`src/rtl/glyph_renderer.sv`:
```
// rtl/glyph_renderer.sv - hex glyph (0-F) renderer feeding a framebuffer write stream
module glyph_renderer #(
    parameter int FB_COLS = 100,
    parameter int FB_ROWS = 75
) (
    input  logic        clk,
    input  logic        rst,
    input  logic        cmd_valid,
    output logic        cmd_ready,
    input  logic [6:0]  cmd_row,
    input  logic [6:0]  cmd_col,
    input  logic [3:0]  cmd_glyph,
    input  logic [7:0]  cmd_fg,
    input  logic [7:0]  cmd_bg,
    input  logic        cmd_transp,
    output logic        fb_wr_en,
    output logic [13:0] fb_wr_addr,
    output logic [7:0]  fb_wr_data,
    input  logic        fb_wr_ready,
    output logic        busy,
    output logic        done
);

    typedef enum logic [1:0] {S_IDLE, S_DRAW, S_DONE} state_t;

    localparam logic [7:0] COL_LIM = 8'(FB_COLS);
    localparam logic [7:0] ROW_LIM = 8'(FB_ROWS);

    state_t      state_q, state_d;
    logic [1:0]  x_q, x_d;
    logic [2:0]  y_q, y_d;
    logic [6:0]  row_q, row_d;
    logic [6:0]  col_q, col_d;
    logic [3:0]  glyph_q, glyph_d;
    logic [7:0]  fg_q, fg_d;
    logic [7:0]  bg_q, bg_d;
    logic        transp_q, transp_d;
    logic        wr_en_q, wr_en_d;
    logic [13:0] wr_addr_q, wr_addr_d;
    logic [7:0]  wr_data_q, wr_data_d;
    logic        ready_q, ready_d;
    logic        busy_q, busy_d;
    logic        done_q, done_d;

    // Cell evaluation inputs: the command ports on acceptance, latched fields afterwards.
    logic [6:0]  ev_row, ev_col;
    logic [3:0]  ev_glyph;
    logic [7:0]  ev_fg, ev_bg;
    logic        ev_transp;
    logic [1:0]  ev_x;
    logic [2:0]  ev_y;
    logic        load;
    logic [7:0]  row_sum, col_sum;
    logic [2:0]  font_bits;
    logic        pix_on, clip, ev_write;
    logic [7:0]  ev_colour;

    // 3x5 font, row r of glyph g, MSB is the leftmost column.
    function automatic logic [2:0] font_row(input logic [3:0] g, input logic [2:0] r);
        logic [14:0] f;
        case (g)
            4'h0: f = {3'd7, 3'd5, 3'd5, 3'd5, 3'd7};
            4'h1: f = {3'd2, 3'd6, 3'd2, 3'd2, 3'd7};
            4'h2: f = {3'd7, 3'd1, 3'd7, 3'd4, 3'd7};
            4'h3: f = {3'd7, 3'd1, 3'd7, 3'd1, 3'd7};
            4'h4: f = {3'd5, 3'd5, 3'd7, 3'd1, 3'd1};
            4'h5: f = {3'd7, 3'd4, 3'd7, 3'd1, 3'd7};
            4'h6: f = {3'd7, 3'd4, 3'd7, 3'd5, 3'd7};
            4'h7: f = {3'd7, 3'd1, 3'd1, 3'd1, 3'd1};
            4'h8: f = {3'd7, 3'd5, 3'd7, 3'd5, 3'd7};
            4'h9: f = {3'd7, 3'd5, 3'd7, 3'd1, 3'd7};
            4'hA: f = {3'd7, 3'd5, 3'd7, 3'd5, 3'd5};
            4'hB: f = {3'd6, 3'd5, 3'd6, 3'd5, 3'd6};
            4'hC: f = {3'd7, 3'd4, 3'd4, 3'd4, 3'd7};
            4'hD: f = {3'd6, 3'd5, 3'd5, 3'd5, 3'd6};
            4'hE: f = {3'd7, 3'd4, 3'd7, 3'd4, 3'd7};
            default: f = {3'd7, 3'd4, 3'd7, 3'd4, 3'd4};
        endcase
        case (r)
            3'd0:    return f[14:12];
            3'd1:    return f[11:9];
            3'd2:    return f[8:6];
            3'd3:    return f[5:3];
            3'd4:    return f[2:0];
            default: return 3'd0;
        endcase
    endfunction

    // Registered state, command fields and all outputs.
    always_ff @(posedge clk or posedge rst) begin
        if (rst) begin
            state_q   <= S_IDLE;
            x_q       <= '0;
            y_q       <= '0;
            row_q     <= '0;
            col_q     <= '0;
            glyph_q   <= '0;
            fg_q      <= '0;
            bg_q      <= '0;
            transp_q  <= 1'b0;
            wr_en_q   <= 1'b0;
            wr_addr_q <= '0;
            wr_data_q <= '0;
            ready_q   <= 1'b1;
            busy_q    <= 1'b0;
            done_q    <= 1'b0;
        end else begin
            state_q   <= state_d;
            x_q       <= x_d;
            y_q       <= y_d;
            row_q     <= row_d;
            col_q     <= col_d;
            glyph_q   <= glyph_d;
            fg_q      <= fg_d;
            bg_q      <= bg_d;
            transp_q  <= transp_d;
            wr_en_q   <= wr_en_d;
            wr_addr_q <= wr_addr_d;
            wr_data_q <= wr_data_d;
            ready_q   <= ready_d;
            busy_q    <= busy_d;
            done_q    <= done_d;
        end
    end

    // Next-state logic: step sequencing, then evaluation of the cell to present next.
    always_comb begin
        state_d   = state_q;
        x_d       = x_q;
        y_d       = y_q;
        row_d     = row_q;
        col_d     = col_q;
        glyph_d   = glyph_q;
        fg_d      = fg_q;
        bg_d      = bg_q;
        transp_d  = transp_q;
        wr_en_d   = 1'b0;
        wr_addr_d = wr_addr_q;
        wr_data_d = wr_data_q;
        ready_d   = 1'b0;
        busy_d    = 1'b1;
        done_d    = 1'b0;
        ev_row    = row_q;
        ev_col    = col_q;
        ev_glyph  = glyph_q;
        ev_fg     = fg_q;
        ev_bg     = bg_q;
        ev_transp = transp_q;
        ev_x      = x_q;
        ev_y      = y_q;
        load      = 1'b0;

        case (state_q)
            S_IDLE: begin
                if (cmd_valid && ready_q) begin
                    row_d     = cmd_row;
                    col_d     = cmd_col;
                    glyph_d   = cmd_glyph;
                    fg_d      = cmd_fg;
                    bg_d      = cmd_bg;
                    transp_d  = cmd_transp;
                    x_d       = 2'd0;
                    y_d       = 3'd0;
                    ev_row    = cmd_row;
                    ev_col    = cmd_col;
                    ev_glyph  = cmd_glyph;
                    ev_fg     = cmd_fg;
                    ev_bg     = cmd_bg;
                    ev_transp = cmd_transp;
                    ev_x      = 2'd0;
                    ev_y      = 3'd0;
                    load      = 1'b1;
                    state_d   = S_DRAW;
                end else begin
                    ready_d = 1'b1;
                    busy_d  = 1'b0;
                end
            end
            S_DRAW: begin
                if (wr_en_q && !fb_wr_ready) begin
                    // Stalled write: hold request, address and data.
                    wr_en_d = 1'b1;
                end else if (x_q == 2'd3 && y_q == 3'd5) begin
                    state_d = S_DONE;
                    done_d  = 1'b1;
                end else begin
                    if (x_q == 2'd3) begin
                        x_d = 2'd0;
                        y_d = y_q + 3'd1;
                    end else begin
                        x_d = x_q + 2'd1;
                    end
                    ev_x = x_d;
                    ev_y = y_d;
                    load = 1'b1;
                end
            end
            default: begin
                state_d = S_IDLE;
                ready_d = 1'b1;
                busy_d  = 1'b0;
            end
        endcase

        // 8-bit sums so that a 7-bit overflow lands in the clipped range.
        row_sum   = {1'b0, ev_row} + {5'd0, ev_y};
        col_sum   = {1'b0, ev_col} + {6'd0, ev_x};
        font_bits = font_row(ev_glyph, ev_y);
        case (ev_x)
            2'd0:    pix_on = font_bits[2];
            2'd1:    pix_on = font_bits[1];
            2'd2:    pix_on = font_bits[0];
            default: pix_on = 1'b0;
        endcase
        clip      = (col_sum >= COL_LIM) || (row_sum >= ROW_LIM);
        ev_colour = pix_on ? ev_fg : ev_bg;
        ev_write  = !clip && !(ev_transp && !pix_on);

        if (load) begin
            wr_en_d   = ev_write;
            wr_addr_d = {row_sum[6:0], col_sum[6:0]};
            wr_data_d = ev_colour;
        end
    end

    assign cmd_ready  = ready_q;
    assign fb_wr_en   = wr_en_q;
    assign fb_wr_addr = wr_addr_q;
    assign fb_wr_data = wr_data_q;
    assign busy       = busy_q;
    assign done       = done_q;

endmodule
```
`config.mk`:
```
export PLATFORM = asap7
export DESIGN_NAME = glyph_renderer
export DESIGN_NICKNAME = d
export VERILOG_FILES = /design/src/rtl/glyph_renderer.sv
export SDC_FILE = /design/constraint.sdc
export NUM_CORES = 1
export LEC_CHECK = 0
export BUFFER_PORTS_ARGS = -buffer_cell BUFx2_ASAP7_75t_R
export CORE_ASPECT_RATIO = 1.5
export CORE_MARGIN = 0.75
export CORE_UTILIZATION = 50
export CORNER = BC
export CTS_CLUSTER_SIZE = 28
export DETAILED_ROUTE_END_ITERATION = 8
export PLACE_DENSITY = 0.74
export SETUP_SLACK_MARGIN = 5.0
export SLEW_MARGIN = 20
export SYNTH_ARGS = -nofsm -noshare
export SYNTH_HDL_FRONTEND = slang
export SYNTH_SLANG_ARGS = --single-unit
```
`constraint.sdc`:
```
# times in ps, capacitances in fF
create_clock -name clk -period 420 [get_ports clk]
set_clock_uncertainty 5 [all_clocks]
set_input_delay 42 -clock clk [delete_from_list [all_inputs] [get_ports clk]]
set_output_delay 42 -clock clk [all_outputs]
set_load 5 [all_outputs]
```
==> results of run 1 <==
## metrics by stage
stage	instance area, µm²	worst slack, ps
finish	73.66	57.51
global route	73.66	49.07
CTS	73.66	61.07
detailed placement	71.95	56.79
global placement	71.95	62.69
floorplan	65.97	54.28
## cell usage in the layout, fill, tap and decap left out, types with 5 or more instances in the layout
| master | instances |
|---|---|
| AND2x2 | 27 |
| AND3x1 | 6 |
| AND4x1 | 14 |
| AND5x1 | 7 |
| AO21x1 | 49 |
| AO221x1 | 17 |
| AOI21x1 | 6 |
| AOI22x1 | 5 |
| BUFx2 | 66 |
| BUFx3 | 7 |
| BUFx4 | 9 |
| DFFASRHQNx1 | 68 |
| INVx1 | 54 |
| NAND2x1 | 26 |
| NOR2x1 | 39 |
| OA211x2 | 5 |
| OA21x2 | 10 |
| OAI21x1 | 7 |
| OR3x1 | 11 |
| OR4x1 | 12 |
| TIEHIx1 | 68 |
| XNOR2x2 | 10 |
## cell usage after synthesis (3+ instances only)
cell          n  area [µm²]
DFFASRHQNx1  68       25.78
INVx1        55       2.406
AO21x1       49       4.287
NOR2x1       39       3.412
AND2x2       27       2.362
NAND2x1      26       2.274
BUFx2        18       1.312
AO221x1      17       2.479
AND4x1       14       1.429
OR4x1        12       1.225
OR3x1        11      0.9623
OA21x2       10       1.021
XNOR2x2      10       1.604
AND3x1        7      0.6124
AND5x1        7      0.8165
OAI21x1       7      0.8165
AOI21x1       6      0.6998
BUFx3         6      0.5249
AOI22x1       5      0.7290
OA211x2       5      0.5832
AO22x1        4      0.5249
AO31x2        4      0.9331
OA31x2        4      0.8748
OR2x2         4      0.3499
XOR2x2        3      0.4811
## logic make-up after synthesis
family                   Yosys count  share of synthesized area (%)
AO/OA/AOI/OAI                    122                          23.57
flip-flops                        68                          40.89
XOR/XNOR                          13                          3.307
AND/OR/NAND/NOR                  156                          23.59
buffers and inverters             85                          7.724
adder cells (fa/ha/maj)            3                         0.8557
other                              1                        0.06938
## flip-flops by register name, summed over array words and instances (netlist names)
| signal | cells |
|---|---|
| y_q | 3 |
| fb_wr_data | 8 |
| cmd_ready | 1 |
| fb_wr_en | 1 |
| glyph_q | 4 |
| x_q | 2 |
| done | 1 |
| row_q | 7 |
| fg_q | 8 |
| busy | 1 |
| col_q | 7 |
| bg_q | 8 |
| state_q | 2 |
| transp_q | 1 |
| fb_wr_addr | 14 |
## worst max-delay path by stage
stage                     cells past startpoint              startpoint                         to  slack, ps
after global routing                         13     cmd_ready$_DFF_PP1_         fb_wr_en$_DFF_PP0_         49
after floorplan                              15  state_q[0]$_DFFE_PP0P_  fb_wr_addr[6]$_DFFE_PP0P_         54
after detailed placement                     14               cmd_valid         fb_wr_en$_DFF_PP0_         57
final                                        13     cmd_ready$_DFF_PP1_         fb_wr_en$_DFF_PP0_         58
after global placement                       14               cmd_valid         fb_wr_en$_DFF_PP0_         63
after CTS                                    13     cmd_ready$_DFF_PP1_         fb_wr_en$_DFF_PP0_         61
## power breakdown
| group | leakage [µW] | switching, µW | total (µW) | internal, µW |
|---|---|---|---|---|
| sequential | 0.00794 | 80.3 | 516 | 435 |
| combinational | 0.0253 | 709 | 1310 | 603 |
| clock | 0.00132 | 87.9 | 175 | 87.5 |
## per-layer routing
layer / GRT usage, % / vias to the layer above / wire length (µm)
M7: 0 / - / 0
M6: 0 / 0 / 0
M5: 3.325 / 0 / 50
M4: 2.277 / 50 / 89
M3: 22.59 / 252 / 705
M2: 19.20 / 2521 / 399
M1: - / 1729 / -
## critical path: cells and delay by family (launching register included)
family / cells / cell delay (ps)
AO/OA/AOI/OAI: 5 / 79
flip-flops: 1 / 62
buffers and inverters: 2 / 63
AND/OR/NAND/NOR: 2 / 47
XOR/XNOR: 2 / 52
adder cells (fa/ha/maj): 2 / 35
## layout make-up
cell class              instances  area, µm²  area share, %
clock buffers                  13      1.473          1.999
multi-input cells             294      32.37          43.94
clock inverters                 3     0.2333         0.3167
repair buffers                 71      5.278          7.165
tie cells                      68      2.974          4.038
inverters                      58      2.639          3.583
well taps                     100      2.916          3.959
flip-flops and latches         68      25.78          35.00
==> flow_summary.yaml, run 1 <==
outcome:
  status: "completed"
placement:
  port_buffers: 64
  hpwl_um: 968.9
  gp_congestion: 0.5787
  place_inst: 659
floorplanning:
  start_util_pct: 51.17
  die_w_um: 10.67
  die_area_um2: 162.7
  pin_count: 65
  num_rows: 50
  die_y_um: 15.25
  design.core.area_um2: 123.2
layout:
  diodes: 0
  fill_cells: 694
  fin_cells: 675
  fin_nets: 611
  fin_util_pct: 59.79
  synthToLayoutAreaGrowth_pct: 16.84
  drive_above_1_share_pct: 29.57
routing:
  drtIter0Drc: 134
  route.antenna.remaining_nets: 0
  vias_per_cell: 6.744
  vias: 4552
  drc: 0
  wire_per_inst_um: 1.843
  dr.pass1.iters: 4
  wirelength_um: 1244
sta:
  hold_viol_final: 0
  relSlewSlack_pct: 66.83
  max_freq_ghz: 2.759
  period_share_pct: 86.31
  tightest_slew_ps: 106.2
  slew_violations: 0
  setup_viol: 0
  whs_ps: 4.843
  finalCriticalPeriod_ps: 362.5
  rsz0062_at_grt: "false"
  tns_ps: 0
cts:
  cts_made_buffers: 9
  cts_setup_buffers: 0
  clock_latency_ps: 47
  ctsHoldBuffers: 0
  h-tree-depth: 3
  cts.sinks: 68
  cts_tree: "built"
  clk_pin_slew_ps: 17
  clock_path_buffers: 2
  cts_resized: 0
  clockRootBuffer: "BUFx4"
critical_path:
  critPathMaxStageDelay_ps: 62
  cp_max_fo: 12
  start_kind: "register"
  r2r_cells: 13
  r2r_end: "fb_wr_en$_DFF_PP0_"
  cp_data_arrival_time_ps: 389
  crit_path_end_kind: "register"
  worstReg2RegStart: "cmd_ready$_DFF_PP1_"
  critical_path_class: "register to register"
  crit_chain: "INVx1 -> AO31x2 -> AOI22x1 -> NAND2x1 -> INVx1 -> AND2x2 -> FAx1 -> XNOR2x2 -> XNOR2x2 -> OA21x2 -> MAJx2 -> OAI21x1 -> OAI22x1"
  cp_slowest_cell: "DFFASRHQNx1"
  r2r_slack_ps: 58
  cp.required_ps: 447
global_routing:
  grtUsageTotal_pct: 9.824
  grt_pass1_vias: 4325
  grt-ovfl-total: 0
  grt_max_degree: 42
  grt_pass1_wl_um: 2033
pwr:
  power.total_uw: 2003
  powerDensity_nw_per_um2: 27190
  power.leakage_uw: 0.03456
  vdd_drop_max_mv: 5.572
synth:
  yosys_warnings: 1
  yosysUniqueCellTypes: 47
  avgSynthCellArea_um2: 0.1407
  seq_area_frac_synth_pct: 40.89
  synthFlopType: "DFFASRHQNx1"
  synthCells: 448
  synthArstFlopShare_pct: 100.0
  synthesis.area_um2: 63.04
  synth_seq_cells: 68
min_path:
  hold_class: "primary input to async pin"
job:
  cap_violations: 0
No activity file was read; power rests on OpenSTA's default activity.
==> inputs of run 2 (changes only) <==
--- a/config.mk
+++ b/config.mk
@@ -10,9 +10,10 @@
 export CORE_MARGIN = 0.75
 export CORE_UTILIZATION = 50
 export CORNER = BC
+export CTS_CLUSTER_DIAMETER = 25
 export CTS_CLUSTER_SIZE = 28
 export DETAILED_ROUTE_END_ITERATION = 8
-export PLACE_DENSITY = 0.74
+export PLACE_DENSITY = 0.75
 export SETUP_SLACK_MARGIN = 5.0
 export SLEW_MARGIN = 20
 export SYNTH_ARGS = -nofsm -noshare
==> run 2 against run 1 <==
Effect of this change: hold slack better by 1.2 ps; flip-flop and latch count stayed put; via count is 0.53% higher; first-iteration DRC count is 10% higher; critical path depth is 1 lower; routed wire length is 0.32% higher; maximum frequency is 1.8% higher; global-route usage is 0.060 points lower; design area is 0.12% lower; highest routed layer unchanged; core utilization is 0.071 points lower; combinational power hardly changed.
==> flow_summary.yaml, run 2 (same netlist as run 1, synthesis figures left out) <==
sta:
  hold_viol_final: 0
  tightest_slew_ps: 125.3
  setup_viol: 0
  rsz0062_at_grt: "false"
  slew_violations: 0
  period_share_pct: 84.81
  relSlewSlack_pct: 60.85
  tns_ps: 0
  max_freq_ghz: 2.808
  finalCriticalPeriod_ps: 356.2
critical_path:
  critical_path_class: "register to register"
  start_kind: "register"
  startpoint: "state_q[1]$_DFFE_PP0P_"
  crit_path_end_kind: "register"
  worstReg2RegStart: "state_q[1]$_DFFE_PP0P_"
  cp_data_arrival_time_ps: 382
  cp.required_ps: 446
  cp_max_fo: 12
floorplanning:
  die_w_um: 10.67
  num_rows: 50
  design.core.area_um2: 123.2
  start_util_pct: 51.17
  pin_count: 65
  die_y_um: 15.25
  die_area_um2: 162.7
layout:
  regArea_um2: 25.78
  diodes: 0
  fill_cells: 688
  fin_util_pct: 59.72
  final_cell_mix: "68 x DFFASRHQNx1, 68 x TIEHIx1, 67 x BUFx2, 54 x INVx1, 49 x AO21x1"
  multi_input_area_um2: 32.37
  synthToLayoutAreaGrowth_pct: 16.70
  final_area_um2: 73.57
  fin_nets: 611
  largest_register_ffs: 14
  drive_above_1_share_pct: 29.44
global_routing:
  grt-ovfl-total: 0
  grt_max_degree: 41
  grtUsageTotal_pct: 9.764
  grt_pass1_vias: 4284
  grt_pass1_wl_um: 2021
routing:
  dr.pass1.iters: 4
  wl_m3_um: 685
  vias_per_cell: 6.789
  drtIter0Drc: 148
  wire_per_inst_um: 1.852
  drc: 0
  wirelength_um: 1248
  m2_length_um: 414
  wl_m4_um: 92
  route.antenna.remaining_nets: 0
  vias: 4576
pwr:
  pwr-share-clk_pct: 8.5
  power.leakage_uw: 0.03446
  intPower_uw: 1129
  power_frac_comb_pct: 65.7
  vdd_drop_max_mv: 6.086
  p_seq_share_pct: 25.7
  powerDensity_nw_per_um2: 27230
  p_sw_share_pct: 43.62
  power.total_uw: 2003
  switchingPower_uw: 873.9
min_path:
  hp-start: "cmd_bg[7]"
  hold_class: "primary input to register"
placement:
  gp_congestion: 0.5732
  dpl_cell_area_um2: 71.95
  hpwl_um: 957.1
  port_buffers: 64
cts:
  cts_setup_buffers: 0
  cts_tree: "built"
  cts_resized: 0
  clock_path_buffers: 2
  clk_pin_slew_ps: 16
  cts_made_buffers: 9
  clockRootBuffer: "BUFx4"
  cts.sinks: 68
  h-tree-depth: 3
  clock_latency_ps: 47
  ctsHoldBuffers: 0
job:
  cap_violations: 0
outcome:
  status: "completed"
## run 2: cell types whose count changed in the layout (fill, tap and decap cells not counted)
| cell | delta |
|---|---|
| BUFx2 | +1 |
| INVx3 | -1 |
| INVx4 | -1 |
## run 2: final timing paths
check                                            end  slack (ps)  cells after the start
min in group asynchronous          fg_q[6]$_DFF_PP0_          10                      2
setup reg to reg                  fb_wr_en$_DFF_PP0_          64                     12
max in group asynchronous       glyph_q[3]$_DFF_PP0_         318                      3
hold reg to reg            fb_wr_addr[4]$_DFFE_PP0P_          34                      1
setup / recovery                  fb_wr_en$_DFF_PP0_          64                     12
hold / removal                     bg_q[7]$_DFF_PP0_           6                      2
## run 2: cell type report
type	instances	share of cell area [%]
Clock buffer	14	2.101
Tap cell	100	3.964
Sequential cell	68	35.04
Clock inverter	1	0.09909
Multi-Input combinational cell	294	44.00
Timing Repair Buffer	71	7.174
Tie cell	68	4.043
Inverter	58	3.587
## run 2: power by group through the flow
stage                     Clock (µW)  Sequential [µW]  Combinational (µW)
after floorplan                    0              509                1180
after global placement             0              521                1300
after detailed placement           0              522                1310
after CTS                        173              516                1310
after global routing             180              523                1370
final                            171              516                1320
## run 2: worst max-delay path: stages (launching register included)
cell	delay (ps)
DFFASRHQNx1	65
NAND2x2	27
OR3x1	44
BUFx3	30
AO21x1	23
INVx1	15
FAx1	20
XNOR2x2	30
XNOR2x2	22
OA21x2	17
MAJx2	17
OAI21x1	8
OAI22x1	12
## run 2: per-stage QoR
step           worst slack [ps]  hold WS [ps]  std cells
2_1_floorplan             54.28         31.88        515
3_3_place_gp              63.00         32.91        659
3_5_place_dp              56.24         33.58        659
4_1_cts                   66.81         5.784        674
5_1_grt                   55.86         4.686        674
6_report                  63.82         6.089        674
## run 2: per-layer routing
metal,track usage [%],vias up,share of wire (%)
M1,-,1728,-
M2,19.53,2533,33
M3,21.89,258,55
M4,2.353,57,7.4
M5,3.504,0,4.4
M6,0,0,0
M7,0,-,0
==> inputs of run 3 (changes only) <==
--- a/config.mk
+++ b/config.mk
@@ -13,7 +13,7 @@
 export CTS_CLUSTER_DIAMETER = 25
 export CTS_CLUSTER_SIZE = 28
 export DETAILED_ROUTE_END_ITERATION = 8
-export PLACE_DENSITY = 0.75
+export PLACE_DENSITY = 0.78
 export SETUP_SLACK_MARGIN = 5.0
 export SLEW_MARGIN = 20
 export SYNTH_ARGS = -nofsm -noshare
==> constraint.sdc (replaced) <==
# times in ps, capacitances in fF
create_clock -name clk -period 300 [get_ports clk]
set_clock_uncertainty 5 [all_clocks]
set_input_delay 30 -clock clk [delete_from_list [all_inputs] [get_ports clk]]
set_output_delay 30 -clock clk [all_outputs]
set_load 5 [all_outputs]
==> run 3 against run 2 <==
Effect of this change: the run now ends with setup timing unresolved; cell count is 14% higher; via count is 10% higher; register-to-register slack worse by 68 ps; clock-buffer cell count is 1 lower; die area stayed put; core utilization is 8.0 points higher; maximum frequency is 17% higher; critical path depth stayed put; routed wire length is 8.7% higher; power is 62% higher; hold slack worse by 5.4 ps; clock power is 55% higher; highest routed layer unchanged.
==> flow_summary.yaml, run 3 (same netlist as run 1, synthesis figures left out) <==
routing:
  vias_per_cell: 6.580
  vias: 5040
  dr.pass1.iters: 5
  wl_m3_um: 758
  route.antenna.remaining_nets: 0
  wl_m4_um: 114
  wirelength_um: 1356
  m2_length_um: 423
  drc: 0
  drtIter0Drc: 149
  wire_per_inst_um: 1.770
layout:
  synthToLayoutAreaGrowth_pct: 32.42
  layout_commonest_cell: "BUFx2"
  largest_register_ffs: 14
  diodes: 0
  final_area_um2: 83.49
  fin_cells: 766
  fin_nets: 703
  drive_above_1_share_pct: 41.74
  final_cell_mix: "88 x BUFx2, 68 x DFFASRHQNx1, 68 x TIEHIx1, 61 x BUFx3, 51 x INVx1"
  fill_cells: 639
min_path:
  hold_class: "primary input to async pin"
floorplanning:
  start_util_pct: 51.17
  pin_count: 65
  die_w_um: 10.67
  design.core.area_um2: 123.2
  die_y_um: 15.25
  die_area_um2: 162.7
  num_rows: 50
critical_path:
  critical_path_class: "register to register"
  cp_max_fo: 4
  start_kind: "register"
  crit_path_end_kind: "register"
  cp_slowest_cell: "DFFASRHQNx1"
  crit_chain: "NOR2x1 -> BUFx3 -> AND3x1 -> AOI22x1 -> INVx2 -> BUFx6f -> OR4x1 -> AND5x2 -> OA31x2 -> OR2x2 -> AND4x1 -> AO221x2"
  critPathMaxStageDelay_ps: 50
  cp_data_arrival_time_ps: 332
  cp.required_ps: 328
outcome:
  status: "finished with violations"
  violations: "setup timing"
cts:
  h-tree-depth: 3
  cts_made_buffers: 9
  clockRootBuffer: "BUFx4"
  cts_tree: "built"
  cts.sinks: 68
  clock_path_buffers: 2
  clock_latency_ps: 47
  clk_pin_slew_ps: 17
sta:
  relSlewSlack_pct: 64.34
  period_share_pct: 101.5
  slew_violations: 0
  max_freq_ghz: 3.285
  hold_viol_final: 0
  setup_ws_ps: -4.408
  whs_ps: 0.7187
  rsz0062_at_grt: "true"
  finalCriticalPeriod_ps: 304.4
  setup_viol: 9
  tightest_slew_ps: 114.1
pwr:
  vdd_drop_max_mv: 9.653
  power.total_uw: 3239
  power.leakage_uw: 0.04382
  powerDensity_nw_per_um2: 38800
placement:
  dpl_cell_area_um2: 77.29
  pre_cts_ws_ps: -6.595
  place_inst: 711
  port_buffers: 64
  gp_congestion: 0.5625
  hpwl_um: 1020
global_routing:
  grtUsageTotal_pct: 10.48
  grt_max_degree: 37
  grt-ovfl-total: 0
  grt_pass1_vias: 4786
  grt_pass1_wl_um: 2189
job:
  cap_violations: 0
-- run 3: cell types whose count changed in the layout (fill, tap and decap cells not counted), sizes merged --
| cell | previous run | this run |
|---|---|---|
| BUF | 85 | 175 |
| INV | 59 | 61 |
-- run 3: area by class of cell --
type | instances | area [µm²] | area share, %
clock buffer | 13 | 1.633 | 1.956
multi-input combinational | 294 | 33.55 | 40.19
inverter | 58 | 2.712 | 3.248
clock inverter | 2 | 0.1895 | 0.2270
timing repair inverter | 1 | 0.04374 | 0.05239
sequential | 68 | 25.78 | 30.88
timing repair buffer | 162 | 13.69 | 16.40
tie | 68 | 2.974 | 3.563
tap | 100 | 2.916 | 3.493
-- run 3: routing by layer --
layer  share of wire [%]  track usage, %
M5                   4.4           3.555
M3                    56           24.03
M7                     0               0
M2                    31           20.57
M4                   8.4           2.454
M6                     0               0
-- run 3: path summary, 6_finish.rpt --
kind	startpoint	cells past startpoint	slack [ps]	to
setup / recovery	x_q[1]$_DFF_PP0_	12	-4	fb_wr_data[7]$_DFFE_PP0P_
hold / removal	rst	2	0.7	fb_wr_en$_DFF_PP0_
setup reg to reg	x_q[1]$_DFF_PP0_	12	-4	fb_wr_data[7]$_DFFE_PP0P_
hold reg to reg	fb_wr_addr[4]$_DFFE_PP0P_	1	33	fb_wr_addr[4]$_DFFE_PP0P_
max in group asynchronous	rst	3	228	row_q[2]$_DFF_PP0_
min in group clk	cmd_col[1]	4	4	col_q[1]$_DFF_PP0_
-- run 3: metrics by stage --
step	utilization, %	TNS, ps
final	67.76	-24.66
after global routing	67.76	-72.13
after CTS	66.80	0
after detailed placement	62.73	-46.06
after global placement	62.73	-0.9349
after floorplan	-	-80.52
-- run 3: where the power goes --
part	switching [µW]	internal, µW	total [µW]
Sequential	98.3	610	708
Combinational	1120	1150	2270
Clock	125	140	265
-- run 3: repair_timing --
| action | 4_1_cts | 5_1_grt |
|---|---|---|
| cloned | 1 | 0 |
| hold buffers | 22 | 1 |
| hold endpoints to repair | 22 | 1 |
| pin swaps | 30 | 17 |
| setup endpoints to repair | 11 | 16 |
| setup buffers | 8 | 8 |
| gates resized for setup | 9 | 11 |
-- run 3: worst max-delay path, delay by kind of cell (launching register included) --
kind | cells | cell delay (ps)
buffers and inverters | 3 | 48
flip-flops | 1 | 50
AND/OR/NAND/NOR | 6 | 129
AO/OA/AOI/OAI | 3 | 55
